### src/rtl/mem_access_unit_if.sv
// Request/response and memory-port bundle for mem_access_unit.
// slave: the access unit itself; master: the datapath plus memory around it.
interface mem_access_unit_if #(
    parameter int ADDR_W = 7
);
    // datapath request
    logic              i_Req;
    logic              i_We;
    logic [2:0]        i_Funct3;
    logic [31:0]       i_Addr;
    logic [31:0]       i_wData;
    // datapath response
    logic              o_Busy;
    logic              o_Done;
    logic              o_Misaligned;
    logic [31:0]       o_rData;
    // memory port
    logic [ADDR_W-1:0] o_MemAddr;
    logic              o_MemWE;
    logic [31:0]       o_MemWData;
    logic [31:0]       i_MemRData;

    modport slave (
        input  i_Req, i_We, i_Funct3, i_Addr, i_wData, i_MemRData,
        output o_Busy, o_Done, o_Misaligned, o_rData,
        output o_MemAddr, o_MemWE, o_MemWData
    );

    modport master (
        output i_Req, i_We, i_Funct3, i_Addr, i_wData, i_MemRData,
        input  o_Busy, o_Done, o_Misaligned, o_rData,
        input  o_MemAddr, o_MemWE, o_MemWData
    );
endinterface

### src/rtl/mem_access_unit.sv
// Load/store initiator for a word-wide memory: sub-word RMW stores,
// extended loads, misalign/range errors. Ports: i_Clk, i_Reset (async low), bus.
module mem_access_unit #(
    parameter int MEM_WORDS = 128,
    parameter int ADDR_W    = 7
) (
    input  logic                 i_Clk,
    input  logic                 i_Reset,
    mem_access_unit_if.slave     bus
);
    typedef enum logic [2:0] {
        S_IDLE,
        S_READ,
        S_WRITE,
        S_DONE,
        S_ERR
    } state_t;

    state_t            r_State;
    logic              r_We;
    logic [2:0]        r_Funct3;
    logic [1:0]        r_Lane;
    logic [31:0]       r_wData;
    logic [ADDR_W-1:0] r_MemAddr;
    logic [31:0]       r_MemWData;
    logic [31:0]       r_rData;
    logic              r_Busy;
    logic              r_Done;
    logic              r_Mis;
    logic              r_MemWE;

    logic              w_BadF3;
    logic              w_HalfMis;
    logic              w_WordMis;
    logic              w_StoreU;
    logic              w_Range;
    logic              w_Err;
    logic [7:0]        w_Byte;
    logic [15:0]       w_Half;
    logic [31:0]       w_LoadVal;
    logic [31:0]       w_StoreVal;
    logic              w_IsB;
    logic              w_IsH;
    logic              w_IsW;

    // request screening on the live inputs, used only when IDLE accepts
    assign w_BadF3   = (bus.i_Funct3 == 3'd3) || (bus.i_Funct3 >= 3'd6);
    assign w_HalfMis = ((bus.i_Funct3 == 3'd1) || (bus.i_Funct3 == 3'd5))
                       && bus.i_Addr[0];
    assign w_WordMis = (bus.i_Funct3 == 3'd2) && (bus.i_Addr[1:0] != 2'b00);
    assign w_StoreU  = bus.i_We
                       && ((bus.i_Funct3 == 3'd4) || (bus.i_Funct3 == 3'd5));
    assign w_Range   = bus.i_Addr[31:2] >= 30'(MEM_WORDS);
    assign w_Err     = w_BadF3 || w_HalfMis || w_WordMis
                       || w_StoreU || w_Range;

    // lane extraction from the word currently addressed
    assign w_Byte = bus.i_MemRData[{r_Lane, 3'b000} +: 8];
    assign w_Half = r_Lane[1] ? bus.i_MemRData[31:16]
                              : bus.i_MemRData[15:0];

    always_comb begin
        w_LoadVal = bus.i_MemRData;
        unique case (r_Funct3)
            3'd0:    w_LoadVal = {{24{w_Byte[7]}}, w_Byte};
            3'd1:    w_LoadVal = {{16{w_Half[15]}}, w_Half};
            3'd4:    w_LoadVal = {24'd0, w_Byte};
            3'd5:    w_LoadVal = {16'd0, w_Half};
            default: w_LoadVal = bus.i_MemRData;
        endcase
    end

    // store size decode; exactly one is always true
    assign w_IsB = (r_Funct3 == 3'd0);
    assign w_IsH = (r_Funct3 == 3'd1);
    assign w_IsW = !(w_IsB || w_IsH);

    always_comb begin
        w_StoreVal = bus.i_MemRData;
        unique case (1'b1)
            w_IsB: w_StoreVal[{r_Lane, 3'b000} +: 8] = r_wData[7:0];
            w_IsH: w_StoreVal[{r_Lane[1], 4'b0000} +: 16] = r_wData[15:0];
            w_IsW: w_StoreVal = r_wData;
        endcase
    end

    always_ff @(posedge i_Clk or negedge i_Reset) begin
        if (!i_Reset) begin
            r_State    <= S_IDLE;
            r_We       <= 1'b0;
            r_Funct3   <= 3'd0;
            r_Lane     <= 2'd0;
            r_wData    <= 32'd0;
            r_MemAddr  <= '0;
            r_MemWData <= 32'd0;
            r_rData    <= 32'd0;
            r_Busy     <= 1'b0;
            r_Done     <= 1'b0;
            r_Mis      <= 1'b0;
            r_MemWE    <= 1'b0;
        end else begin
            unique case (r_State)
                S_IDLE: begin
                    if (bus.i_Req) begin
                        r_We      <= bus.i_We;
                        r_Funct3  <= bus.i_Funct3;
                        r_Lane    <= bus.i_Addr[1:0];
                        r_wData   <= bus.i_wData;
                        r_MemAddr <= bus.i_Addr[ADDR_W+1:2];
                        r_Busy    <= 1'b1;
                        if (w_Err) begin
                            r_State <= S_ERR;
                            r_Done  <= 1'b1;
                            r_Mis   <= 1'b1;
                        end else begin
                            r_State <= S_READ;
                        end
                    end
                end
                S_READ: begin
                    if (r_We) begin
                        r_MemWData <= w_StoreVal;
                        r_MemWE    <= 1'b1;
                        r_State    <= S_WRITE;
                    end else begin
                        r_rData <= w_LoadVal;
                        r_Done  <= 1'b1;
                        r_State <= S_DONE;
                    end
                end
                S_WRITE: begin
                    r_MemWE <= 1'b0;
                    r_Done  <= 1'b1;
                    r_State <= S_DONE;
                end
                S_DONE, S_ERR: begin
                    r_Done  <= 1'b0;
                    r_Mis   <= 1'b0;
                    r_Busy  <= 1'b0;
                    r_State <= S_IDLE;
                end
                default: begin
                    r_Done  <= 1'b0;
                    r_Mis   <= 1'b0;
                    r_Busy  <= 1'b0;
                    r_MemWE <= 1'b0;
                    r_State <= S_IDLE;
                end
            endcase
        end
    end

    assign bus.o_Busy       = r_Busy;
    assign bus.o_Done       = r_Done;
    assign bus.o_Misaligned = r_Mis;
    assign bus.o_rData      = r_rData;
    assign bus.o_MemAddr    = r_MemAddr;
    assign bus.o_MemWE      = r_MemWE;
    assign bus.o_MemWData   = r_MemWData;
endmodule

### src/flat_wrapper.sv
// flat-port wrapper written by rule: the top's interface ports become plain ports
module mem_access_unit_flat 
#(
    parameter int MEM_WORDS = 128,
    parameter int ADDR_W    = 7
)
  (i_Clk, i_Reset, bus_i_Req, bus_i_We, bus_i_Funct3, bus_i_Addr, bus_i_wData, bus_i_MemRData, bus_o_Busy, bus_o_Done, bus_o_Misaligned, bus_o_rData, bus_o_MemAddr, bus_o_MemWE, bus_o_MemWData);
  mem_access_unit_if #(.ADDR_W(ADDR_W)) bus_i ();
  input  logic i_Clk;
  input  logic i_Reset;
  input wire logic [$bits(bus_i.i_Req)-1:0] bus_i_Req;
  input wire logic [$bits(bus_i.i_We)-1:0] bus_i_We;
  input wire logic [$bits(bus_i.i_Funct3)-1:0] bus_i_Funct3;
  input wire logic [$bits(bus_i.i_Addr)-1:0] bus_i_Addr;
  input wire logic [$bits(bus_i.i_wData)-1:0] bus_i_wData;
  input wire logic [$bits(bus_i.i_MemRData)-1:0] bus_i_MemRData;
  output wire logic [$bits(bus_i.o_Busy)-1:0] bus_o_Busy;
  output wire logic [$bits(bus_i.o_Done)-1:0] bus_o_Done;
  output wire logic [$bits(bus_i.o_Misaligned)-1:0] bus_o_Misaligned;
  output wire logic [$bits(bus_i.o_rData)-1:0] bus_o_rData;
  output wire logic [$bits(bus_i.o_MemAddr)-1:0] bus_o_MemAddr;
  output wire logic [$bits(bus_i.o_MemWE)-1:0] bus_o_MemWE;
  output wire logic [$bits(bus_i.o_MemWData)-1:0] bus_o_MemWData;
  assign bus_i.i_Req = bus_i_Req;
  assign bus_i.i_We = bus_i_We;
  assign bus_i.i_Funct3 = bus_i_Funct3;
  assign bus_i.i_Addr = bus_i_Addr;
  assign bus_i.i_wData = bus_i_wData;
  assign bus_i.i_MemRData = bus_i_MemRData;
  assign bus_o_Busy = bus_i.o_Busy;
  assign bus_o_Done = bus_i.o_Done;
  assign bus_o_Misaligned = bus_i.o_Misaligned;
  assign bus_o_rData = bus_i.o_rData;
  assign bus_o_MemAddr = bus_i.o_MemAddr;
  assign bus_o_MemWE = bus_i.o_MemWE;
  assign bus_o_MemWData = bus_i.o_MemWData;
  mem_access_unit #(.MEM_WORDS(MEM_WORDS), .ADDR_W(ADDR_W)) u_core (.i_Clk(i_Clk), .i_Reset(i_Reset), .bus(bus_i));
endmodule
### config.mk
export PLATFORM = asap7
export DESIGN_NAME = mem_access_unit_flat
export DESIGN_NICKNAME = d
export VERILOG_FILES = /design/src/rtl/mem_access_unit_if.sv /design/src/rtl/mem_access_unit.sv /design/src/flat_wrapper.sv
export SDC_FILE = /design/constraint.sdc
export NUM_CORES = 1
export LEC_CHECK = 0
export BUFFER_PORTS_ARGS = -buffer_cell BUFx4_ASAP7_75t_R
export CORE_MARGIN = 1
export CORE_UTILIZATION = 55
export CORNER = TC
export CTS_BUF_LIST = BUFx4_ASAP7_75t_R
export DETAILED_ROUTE_END_ITERATION = 10
export GPL_TIMING_DRIVEN = 0
export PLACE_DENSITY = 0.83
export SLEW_MARGIN = 10
export SYNTH_ARGS = -nofsm -noshare
export SYNTH_HDL_FRONTEND = slang
export SYNTH_SLANG_ARGS = --single-unit
### constraint.sdc
# times in ps, capacitances in fF
create_clock -name i_Clk -period 650 [get_ports i_Clk]
set_input_delay 65 -clock i_Clk [delete_from_list [all_inputs] [get_ports i_Clk]]
set_output_delay 65 -clock i_Clk [all_outputs]
set_load 10 [all_outputs]
# After elaboration in Yosys (flattened, before gate mapping)
# Cells that the tools add are included.
[word_totals]
ff_bits = 116
inputBits = 103
output_inout_bits = 75
wordCells = 82
[classes]
n_addsub = 2
n_lt_le_gt_ge = 2
n_eq_ne = 16
shifts = 5
mux = 18
bitwise_logic = 3
n_reduce_logical = 24
[op_table]
columns = ["operator", "n"]
rows = [
  ["32-bit one-hot mux with 4 select lines", 1],
  ["32-bit one-hot mux with 3 select lines", 1],
  ["32-bit bitwise mux", 2],
  ["16-bit by 7-bit variable shift with 32-bit output (first input constant)", 1],
  ["8-bit by 7-bit variable shift with 32-bit output (first input constant)", 1],
  ["16-bit by 7-bit variable part select with 32-bit output", 1],
  ["32-bit by 6-bit variable part select with 8-bit output", 1],
  ["8-bit by 7-bit variable part select with 32-bit output", 1],
  ["30-bit by 8-bit >= comparator with 1-bit output (second input constant)", 1],
  ["16-bit two-way mux", 1],
  ["3-bit == test (second input constant)", 5],
  ["5-bit negator with 7-bit output", 2],
  ["3-bit by 2-bit == test with 1-bit output (second input constant)", 4],
  ["2-bit AND reduction", 5],
  ["3-bit by 1-bit == test with 1-bit output (second input constant)", 3],
  ["3-bit one-hot mux with 3 select lines", 1],
  ["1-bit logical OR", 8],
  ["3-bit logical NOT", 2],
  ["1-bit two-way mux", 6],
  ["3-bit two-way mux", 2],
  ["1-bit one-hot mux with 2 select lines", 3],
  ["3-bit AND reduction", 2],
  ["2-bit by 1-bit != test with 1-bit output (second input constant)", 2],
  ["2-bit != test (second input constant)", 2],
  ["other kinds (8)", 12],
]

# Longest topological paths before layout
# Gate-level depths: netlist of the first run.
[depth]
depth_word = 10
ltp_mapped = 8

# Worst setup path after synthesis of the first run
# No wires, ideal clock.
[synth_timing]
path_type = "register to register"
start = "register u_core.r_Funct3[0]"
end = "register u_core.r_rData[29] (netlist: u_core.bus.o_rData[29])"
arrival_ps = 244.2
setup_slack_ps = 385.8
stages_incl_launch_ff = 8
path_buffers = 2
synth_period_minus_slack_ps = 264.2
path_cell_list = "DFFASRHQNx1 BUFx4f AND2x2 OA211x2 AOI211x1 BUFx3 OR3x1 OA21x2"
[synth_via]
elab_chain_len = 2
word_cells_on_any_way = 5
cone_classes = "eq/ne (3); mux (1); reduce/logical (1)"
[synth_lines]
columns = ["item", "line_no", "rtl"]
rows = [
  ["from (decl)", "mem_access_unit.sv:21", "logic [2:0] r_Funct3;"],
  ["from (signal assigned)", "mem_access_unit.sv:106", "r_Funct3 <= bus.i_Funct3;"],
  ["3-bit == test (tied with other cells)", "mem_access_unit.sv:64", "unique case (r_Funct3)"],
  ["32-bit one-hot mux with 4 select lines (*)", "mem_access_unit.sv:64", ""],
  ["to (signal assigned)", "mem_access_unit.sv:126", "r_rData <= w_LoadVal;"],
  ["to (decl)", "mem_access_unit.sv:26", "logic [31:0] r_rData;"],
]
# Every way passes the cells marked *; elsewhere a longest branch is shown, timed or not.
# A chain may end at the register's enable or synchronous reset.

# Final worst setup path of the first run
[layout_timing]
start = "register u_core.r_State[2]"
end = "register u_core.r_MemWData[14] (netlist: u_core.bus.o_MemWData[14])"
[layout_via]
elab_chain_len = 2
[layout_lines]
columns = ["item", "line_no", "rtl"]
rows = [
  ["from (decl)", "mem_access_unit.sv:19", "state_t r_State;"],
  ["from (signal assigned)", "mem_access_unit.sv:89", "r_State <= S_IDLE;"],
  ["from (signal assigned)", "mem_access_unit.sv:112", "r_State <= S_ERR;"],
  ["from (signal assigned)", "mem_access_unit.sv:116", "r_State <= S_READ;"],
  ["3-bit by 1-bit == test with 1-bit output", "mem_access_unit.sv:102", "unique case (r_State)"],
  ["2-bit AND reduction (no line)", "--", ""],
  ["to (signal assigned)", "mem_access_unit.sv:122", "r_MemWData <= w_StoreVal;"],
  ["to (decl)", "mem_access_unit.sv:25", "logic [31:0] r_MemWData;"],
]
# No other way between the ends.

==> results of run 1 <==
-- metrics by stage --
stage	hold slack [ps]	utilization, %	setup slack, ps
5_1_grt	2.68	72.9	347
3_3_place_gp	56.7	70.6	357
6_report	6.40	72.9	355
2_1_floorplan	43.8	-	386
4_1_cts	12.5	72.4	358
3_5_place_dp	57.1	70.6	356
-- power by group --
part           internal, W  switching [W]  leakage, nW
clock            0.0000607      0.0000925         3.73
combinational    0.0000791      0.0000848         85.4
sequential        0.000161     0.00000984         19.1
total             0.000301       0.000187          108
-- placed cells by master, fill, tap and decap left out, types with 2 or more instances in the layout --
cell,instances
INVx4,3
OR5x1,10
OR3x1,31
AO22x1,7
INVx6,3
OA211x2,29
AOI211x1,2
BUFx3,4
NAND2x1,22
BUFx6f,2
OA222x2,16
AOI22x1,2
AND2x2,83
TIEHIx1,116
OA21x2,36
BUFx4f,2
BUFx24,2
OR4x1,7
NOR2x1,31
OR2x2,3
AO222x2,7
INVx5,5
BUFx2,41
BUFx4,195
INVx2,4
DFFASRHQNx1,116
INVx1,118
OAI21x1,12
AOI21x1,9
AND3x1,13
AO21x1,117
OA22x2,7
-- metal layers --
layer	global-route usage, %	share of wire [%]
M7	0	0
M3	24.7	47
M6	0	0.24
M4	4.70	15
M5	5.03	5.7
M2	29.6	32
-- registers in the layout (all words and copies together), names as in the netlist --
name / flops
u_core.r_State: 3
u_core.bus.o_MemWData: 32
u_core.r_We: 1
u_core.bus.o_MemWE: 1
u_core.r_Lane: 2
u_core.bus.o_rData: 32
u_core.bus.o_Misaligned: 1
u_core.bus.o_MemAddr: 7
u_core.r_Funct3: 3
u_core.r_wData: 32
u_core.bus.o_Done: 1
u_core.bus.o_Busy: 1
-- worst paths after layout --
check	startpoint	endpoint	depth (start not counted)
max in group asynchronous	i_Reset	u_core.bus.o_MemWData[20]	3
hold / removal	i_Reset	u_core.bus.o_rData[19]	2
setup / recovery	u_core.r_State[2]	u_core.bus.o_MemWData[14]	6
min in group i_Clk	bus_i_wData[20]	u_core.r_wData[20]	2
hold reg to reg	u_core.bus.o_MemWData[8]	u_core.bus.o_MemWData[8]	1
setup reg to reg	u_core.r_State[2]	u_core.bus.o_MemWData[14]	6
-- worst reg2reg max path: cells and delay by family (launching register included) --
family	cells	stage delay, ps
flops	1	57
compound gates	1	11
buf+inv	3	102
simple gates	2	107
-- logic make-up after synthesis --
group	Yosys count
other cells	1
compound gates	246
simple gates	204
buf+inv	168
flops	116
-- area by class of cell --
| cell class | count | area share, % |
|---|---|---|
| inverters | 120 | 4.12 |
| clock buffers | 18 | 1.43 |
| repair buffers | 180 | 14.8 |
| plain buffers | 48 | 2.96 |
| flip-flops and latches | 116 | 34.3 |
| tie cells | 116 | 3.96 |
| clock inverters | 14 | 1.02 |
| multi-input cells | 450 | 35.1 |
| well taps | 98 | 2.23 |
==> flow_metrics.tcl, run 1 <==
set metrics [dict create \
    syn2layout_area_growth_pct 30.6 \
    synth_comb_area_leader "compound AO/OA/AOI/OAI gates" \
    vias 8249 \
    yosysSeqAreaShare_pct 44.8 \
    placed_area_um2 124 \
    io_pins 178 \
    drt-initial-drc-count 242 \
    post_cts_resized 0 \
    grt-ovfl-total 0 \
    gp_congestion 0.632 \
    rsz0062_at_grt "no" \
    root_buffer "BUFx4" \
    status "finished clean" \
    row_count 49 \
    placed_cells 1125 \
    cap_viol_max_count 0 \
    synth_fa_ha_area_share_pct 0 \
    grt_pass1_vias 7305 \
    drc 0 \
    critPathSlowestCell "OR4x1" \
    synth_most_common_cell "INVx1" \
    fin_worst_skew_ps 5.29 \
    required_ps 706 \
    final_cell_area_um2 128 \
    die_y_um 15.4 \
    drv_slew 0 \
    antenna_cells 0 \
    crit_family "simple AND/OR/NAND/NOR gates" \
    synth_top_cells_by_count "INVx1, AO21x1, DFFASRHQNx1, AND2x2, BUFx2" \
    crit_top_cell "BUFx2" \
    crit_buf_inv 3 \
    setup_tns_ps 0 \
    finalCritPeriodShare_pct 45.4 \
    startpoint_type "flip-flop" \
    ys_types 33 \
    cts_buffer_depth 2 \
    nNetsFinal 1152 \
    synth-seq-cells 116 \
    ys_top_cells_by_area "DFFASRHQNx1, AO21x1, AND2x2" \
    p_per_area_mw_per_mm2 3810 \
    setup_viol 0 \
    routed_wirelength_um 2480 \
    tritoncts "done" \
    grt_max_degree 117 \
    fin_crit_ps 295 \
    tightest_slew_ps 76.3 \
    clk_pin_slew_ps 23 \
    worstPathArrival_ps 351 \
    avgSynthCellArea_um2 0.133 \
    yosys.area.top_type "DFFASRHQNx1" \
    register_area_um2 44.0 \
    finalPower_w 0.000488 \
    routed-wl-m4_um 379 \
    p_leak_nw 108 \
    synth_xor_area_share_pct 0 \
    r2r_slack_ps 355 \
    wl_per_cell_um 2.13 \
    vdd_ir_drop_max_mv 1.45 \
    postCtsHoldBufs 0 \
    end_kind "flip-flop" \
    hold_viol 0 \
    fmax_ghz 3.39 \
    drtPass1Iterations 4 \
    die_x_um 15.4 \
    start_util_pct 55.8 \
    synth_compound_area_share_pct 27.1 \
    synthSimpleGateAreaFrac_pct 18.8 \
    design.core.area_um2 176 \
    yosys_warnings 1 \
    drive_gt1_share_pct 42.0 \
    holdCritPathClass "in2async" \
    vias_per_cell 7.11 \
    cts_max_level 4 \
    grt.total_usage_pct 13.0 \
    final_cells 1160 \
    synthesis.instances 735 \
    cp_max_fo 10 \
    yosys.area.top_type_share_pct 44.8 \
    cts.sinks 116 \
    cts_setup_buffers 0 \
    worstSetupPathType "reg2reg" \
    wl_m2_um 794 \
    crit_path_cell_trace "BUFx2 > INVx1 > OR4x1 > BUFx2 > OR3x1 > OAI21x1" \
    relSlewSlack_pct 76.1 \
    synth-async-reset-ratio_pct 100 \
    antenna_left 0 \
    m3_length_um 1150 \
    fillers 931 \
    synthFlopType "DFFASRHQNx1" \
    clock_latency_ps 75 \
    die_area_um2 236 \
    max_stage_delay_ps 64 \
    grt_pass1_wl_um 3760 \
    cts_buffers 17 \
    portBuffers 177 \
    syn_area_um2 98.1 \
    multi_input_area_um2 45.0 \
    dp_hpwl_um 1970 \
]
No activity file was read; power rests on OpenSTA's default activity.
==> run 2, diff against run 1 <==
clock period = 300 ps   (was 650 ps; I/O delays follow)
==> flow_metrics.tcl, run 2 (same netlist as run 1, synthesis figures left out) <==
set metrics [dict create \
    swShare_pct 38.4 \
    vias 8542 \
    crit_buf_inv 3 \
    end_kind "flip-flop" \
    status "finished clean" \
    crit_path_cell_trace "INVx1 > AND2x2 > AND3x1 > BUFx2 > BUFx2 > AOI21x1" \
    relSlewSlack_pct 76.0 \
    dp_hpwl_um 1970 \
    p_int_w 0.000661 \
    die_x_um 15.4 \
    placed_area_um2 124 \
    drt-initial-drc-count 239 \
    nNetsFinal 1214 \
    p_per_area_mw_per_mm2 8090 \
    crit_family "buffers and inverters" \
    die_area_um2 236 \
    root_buffer "BUFx4" \
    fin_crit_ps 290 \
    tritoncts "done" \
    portBuffers 177 \
    drtPass1Iterations 4 \
    grt_pass1_wl_um 3920 \
    hold_viol 0 \
    cp_max_fo 10 \
    drc 0 \
    rsz0062_at_grt "no" \
    finalCritPeriodShare_pct 96.7 \
    row_count 49 \
    p_comb_share_pct 34.5 \
    io_pins 178 \
    placed_cells 1125 \
    p_leak_nw 113 \
    max_stage_delay_ps 75 \
    worstSetupPathType "reg2reg" \
    setup_tns_ps 0 \
    cts_setup_buffers 0 \
    vdd_ir_drop_max_mv 3.18 \
    die_y_um 15.4 \
    use_m3_pct 26.5 \
    required_ps 366 \
    startpoint_type "flip-flop" \
    design.core.area_um2 176 \
    switchingPower_w 0.000412 \
    seqPwrFrac_pct 34.5 \
    cts_max_level 4 \
    clock_latency_ps 76 \
    final_util_pct 75.5 \
    syn2layout_area_growth_pct 35.3 \
    setup_viol 0 \
    final_cells 1222 \
    critPathSlowestCell "DFFASRHQNx1" \
    clk_pin_slew_ps 24 \
    cap_viol_max_count 0 \
    final_cell_area_um2 133 \
    vias_per_cell 6.99 \
    drv_slew 0 \
    routed_wirelength_um 2610 \
    grt-ovfl-total 0 \
    fmax_ghz 3.45 \
    grtUsagem2_pct 30.7 \
    m4_usage_pct 4.24 \
    grt_pass1_vias 7579 \
    drive_gt1_share_pct 45.2 \
    antenna_left 0 \
    worstPathArrival_ps 356 \
    cts.sinks 116 \
    grt_max_degree 117 \
    grt.total_usage_pct 13.5 \
    grt-busiest-layer "M2" \
    final_cell_mix "BUFx4, INVx1, AO21x1" \
    antenna_cells 0 \
    tightest_slew_ps 76.9 \
    fin_worst_skew_ps 5.73 \
    mostFrequentLayoutCell "BUFx4" \
    crit_top_cell "BUFx2" \
    gp_congestion 0.632 \
    start_util_pct 55.8 \
    fin_worst_hold_slack_ps 5.34 \
    holdCritPathClass "in2reg" \
    cts_buffer_depth 2 \
    wl_per_cell_um 2.13 \
    clock_power_share_pct 31.1 \
    cts_buffers 17 \
]
run 2: cell count changes in the layout (fill, tap and decap cells not counted):
cell,before,now
BUFx3,4,5
BUFx2,41,102
run 2: worst register-to-register path: cells and delay by family, from the launching register on:
kind	cells	stage delay (ps)
AOI/OAI and AO/OA	1	22
DFF	1	75
and+or+nand+nor	2	73
buffers and inverters	3	110
run 2: path summary, 6_finish.rpt:
check	depth (start not counted)	from	slack, ps	to
setup / recovery	6	u_core.r_State[0]	10	u_core.bus.o_MemWData[31]
hold / removal	4	bus_i_MemRData[7]	5	u_core.bus.o_MemWData[7]
setup reg to reg	6	u_core.r_State[0]	10	u_core.bus.o_MemWData[31]
hold reg to reg	1	u_core.bus.o_MemWData[9]	56	u_core.bus.o_MemWData[9]
max in group asynchronous	4	i_Reset	250	u_core.r_wData[23]
min in group asynchronous	4	i_Reset	9	u_core.bus.o_rData[14]
run 2: final cells by class:
type / instances / area, µm²
inverter: 120 / 5.28
tap: 98 / 2.86
fill: 872 / 43.1
sequential: 116 / 44.0
clock buffer: 18 / 1.84
clock inverter: 14 / 1.31
timing repair buffer: 242 / 23.5
tie: 116 / 5.07
multi-input combinational: 450 / 45.0
buffer: 48 / 3.81
run 2: per-layer routing:
metal  vias up  wire length [µm]
M1        3140                 -
M2        4450               838
M3         789              1260
M4         159               364
M5           4               140
M6           0                 2
M7           -                 0
run 2: metrics by stage:
stage	power, W	worst slack (ps)
4_1_cts	0.00106	7.82
2_1_floorplan	0.000632	35.8
6_report	0.00107	9.99
5_1_grt	0.00110	1.23
3_3_place_gp	0.000723	6.79
3_5_place_dp	0.000726	6.05
run 2: power groups by stage:
stage / combinational, W / clock (W) / sequential [W]
final: 0.000370 / 0.000334 / 0.000370
after global routing: 0.000383 / 0.000349 / 0.000371
after CTS: 0.000360 / 0.000334 / 0.000369
after detailed placement: 0.000347 / 0 / 0.000379
after global placement: 0.000345 / 0 / 0.000379
after floorplan: 0.000258 / 0 / 0.000373
run 2: repair_timing:
item | in CTS | in global routing
hold buffers | 59 | 4
setup endpoints to repair | 0 | 3
hold endpoints to repair | 45 | 18
gates resized for setup | 0 | 1
==> run 3, diff against run 2 <==
PLACE_DENSITY = 0.79   (was 0.83)
SETUP_SLACK_MARGIN = 20.0   (was unset)
==> flow_metrics.tcl, run 3 (same netlist as run 1, synthesis figures left out) <==
set metrics [dict create \
    antenna_cells 0 \
    tightest_slew_ps 104 \
    start_util_pct 55.8 \
    die_x_um 15.4 \
    antenna_left 0 \
    portBuffers 177 \
    die_area_um2 236 \
    cts_buffer_depth 2 \
    nNetsFinal 1215 \
    finalCritPeriodShare_pct 91.8 \
    grt-ovfl-total 0 \
    vias 8464 \
    worstSetupPathType "reg2reg" \
    r2r_end "u_core.bus.o_MemWData[10]" \
    wl_per_cell_um 2.13 \
    p_int_w 0.000657 \
    r2r_start "u_core.r_State[2]" \
    r2r_cells 6 \
    drt-initial-drc-count 232 \
    vdd_ir_drop_max_mv 2.79 \
    gp_congestion 0.613 \
    swShare_pct 36.8 \
    min_path_cells 3 \
    cap_viol_max_count 0 \
    p_leak_nw 113 \
    cts_max_level 4 \
    fmax_ghz 3.63 \
    seqPwrFrac_pct 35.6 \
    drv_slew 0 \
    root_buffer "BUFx4" \
    grt_pass1_vias 7732 \
    end_kind "flip-flop" \
    worstPathArrival_ps 330 \
    startpoint_type "flip-flop" \
    setup_viol 0 \
    required_ps 354 \
    routed_wirelength_um 2600 \
    clock_latency_ps 74 \
    switchingPower_w 0.000382 \
    syn2layout_area_growth_pct 35.2 \
    holdCritPathClass "in2reg" \
    fin_ws_ps 24.6 \
    fin_worst_hold_slack_ps 7.90 \
    worstHoldEndpoint "u_core.bus.o_rData[31]" \
    cts_buffers 17 \
    cts.sinks 116 \
    dp_hpwl_um 1980 \
    grt_pass1_wl_um 3940 \
    die_y_um 15.4 \
    r2r_slack_ps 25 \
    fin_worst_skew_ps 5.10 \
    io_pins 178 \
    cp_max_fo 10 \
    mostFrequentLayoutCell "BUFx4" \
    design.core.area_um2 176 \
    drc 0 \
    clk_pin_slew_ps 22 \
    fin_crit_ps 275 \
    grt_max_degree 117 \
    rsz0062_at_grt "no" \
    pre_cts_slack_ps 6.23 \
    row_count 49 \
    setup_tns_ps 0 \
    vias_per_cell 6.93 \
    relSlewSlack_pct 67.5 \
    status "finished clean" \
    drive_gt1_share_pct 45.6 \
    hold_path.startpoint "bus_i_MemRData[31]" \
    drtPass1Iterations 4 \
    tritoncts "done" \
    final_cell_mix "BUFx4, INVx1, AO21x1" \
    p_comb_share_pct 35.9 \
    grt.total_usage_pct 13.5 \
    p_per_area_mw_per_mm2 7830 \
    hold_viol 0 \
    clock_power_share_pct 28.5 \
]
run 3: cell count changes in the layout (fill, tap and decap cells not counted), sizes merged:
cell / previous run / this run
INV: 134 / 132
BUF: 308 / 310
run 3: cell type report:
class	count	area, µm²
Buffer	48	3.92
Clock buffer	19	1.94
Clock inverter	12	0.802
Fill cell	950	43.1
Inverter	120	5.29
Multi-Input combinational cell	450	45.1
Sequential cell	116	44.0
Tap cell	98	2.86
Tie cell	116	5.07
Timing Repair Buffer	243	23.6
run 3: worst max path at each step:
stage / slack (ps) / depth (start not counted) / start / to
floorplan: 36 / 7 / u_core.r_Funct3[0] / u_core.bus.o_rData[29]
global placement: 9 / 6 / u_core.r_State[2] / u_core.bus.o_MemWData[8]
detailed placement: 6 / 6 / u_core.r_State[2] / u_core.bus.o_MemWData[8]
CTS: 22 / 6 / u_core.r_State[2] / u_core.bus.o_MemWData[12]
global route: 20 / 6 / u_core.r_State[2] / u_core.bus.o_MemWData[9]
finish: 25 / 6 / u_core.r_State[2] / u_core.bus.o_MemWData[10]
run 3: worst max-delay path, cell delays in order, from the launching register on:
cell         delay [ps]
DFFASRHQNx1          56
BUFx2                32
INVx1                16
OR4x2                63
BUFx3                38
OR3x1                37
OAI21x1              10
run 3: power groups by stage:
| stage | Sequential, W | Clock, W | Combinational (W) |
|---|---|---|---|
| CTS | 0.000370 | 0.000299 | 0.000361 |
| floorplan | 0.000373 | 0 | 0.000258 |
| global route | 0.000371 | 0.000312 | 0.000386 |
| finish | 0.000370 | 0.000296 | 0.000372 |
| detailed placement | 0.000379 | 0 | 0.000347 |
| global placement | 0.000379 | 0 | 0.000345 |
run 3: what timing repair did:
action	in CTS	in global routing
hold buffers	57	6
gates resized for setup	3	9
endpoints found under the setup margin	16	21
setup buffers	1	0
pin swaps	1	0
cloned	0	0
endpoints found under the hold margin	43	27
run 3: routing by layer:
layer	vias to the layer above	track usage [%]	wire length, µm
M5	0	5.23	143
M7	-	0	0
M1	3141	-	-
M3	738	26.4	1260
M4	128	3.88	338
M6	0	0	0
M2	4457	31.2	863
run 3: stage by stage:
stage / instances / instance area (µm²) / total power [W] / util [%]
floorplan: 850 / 103 / 0.000632 / -
global placement: 1125 / 124 / 0.000724 / 70.6
detailed placement: 1125 / 124 / 0.000726 / 70.6
CTS: 1214 / 131 / 0.00103 / 74.6
global route: 1222 / 133 / 0.00107 / 75.5
finish: 1222 / 133 / 0.00104 / 75.5
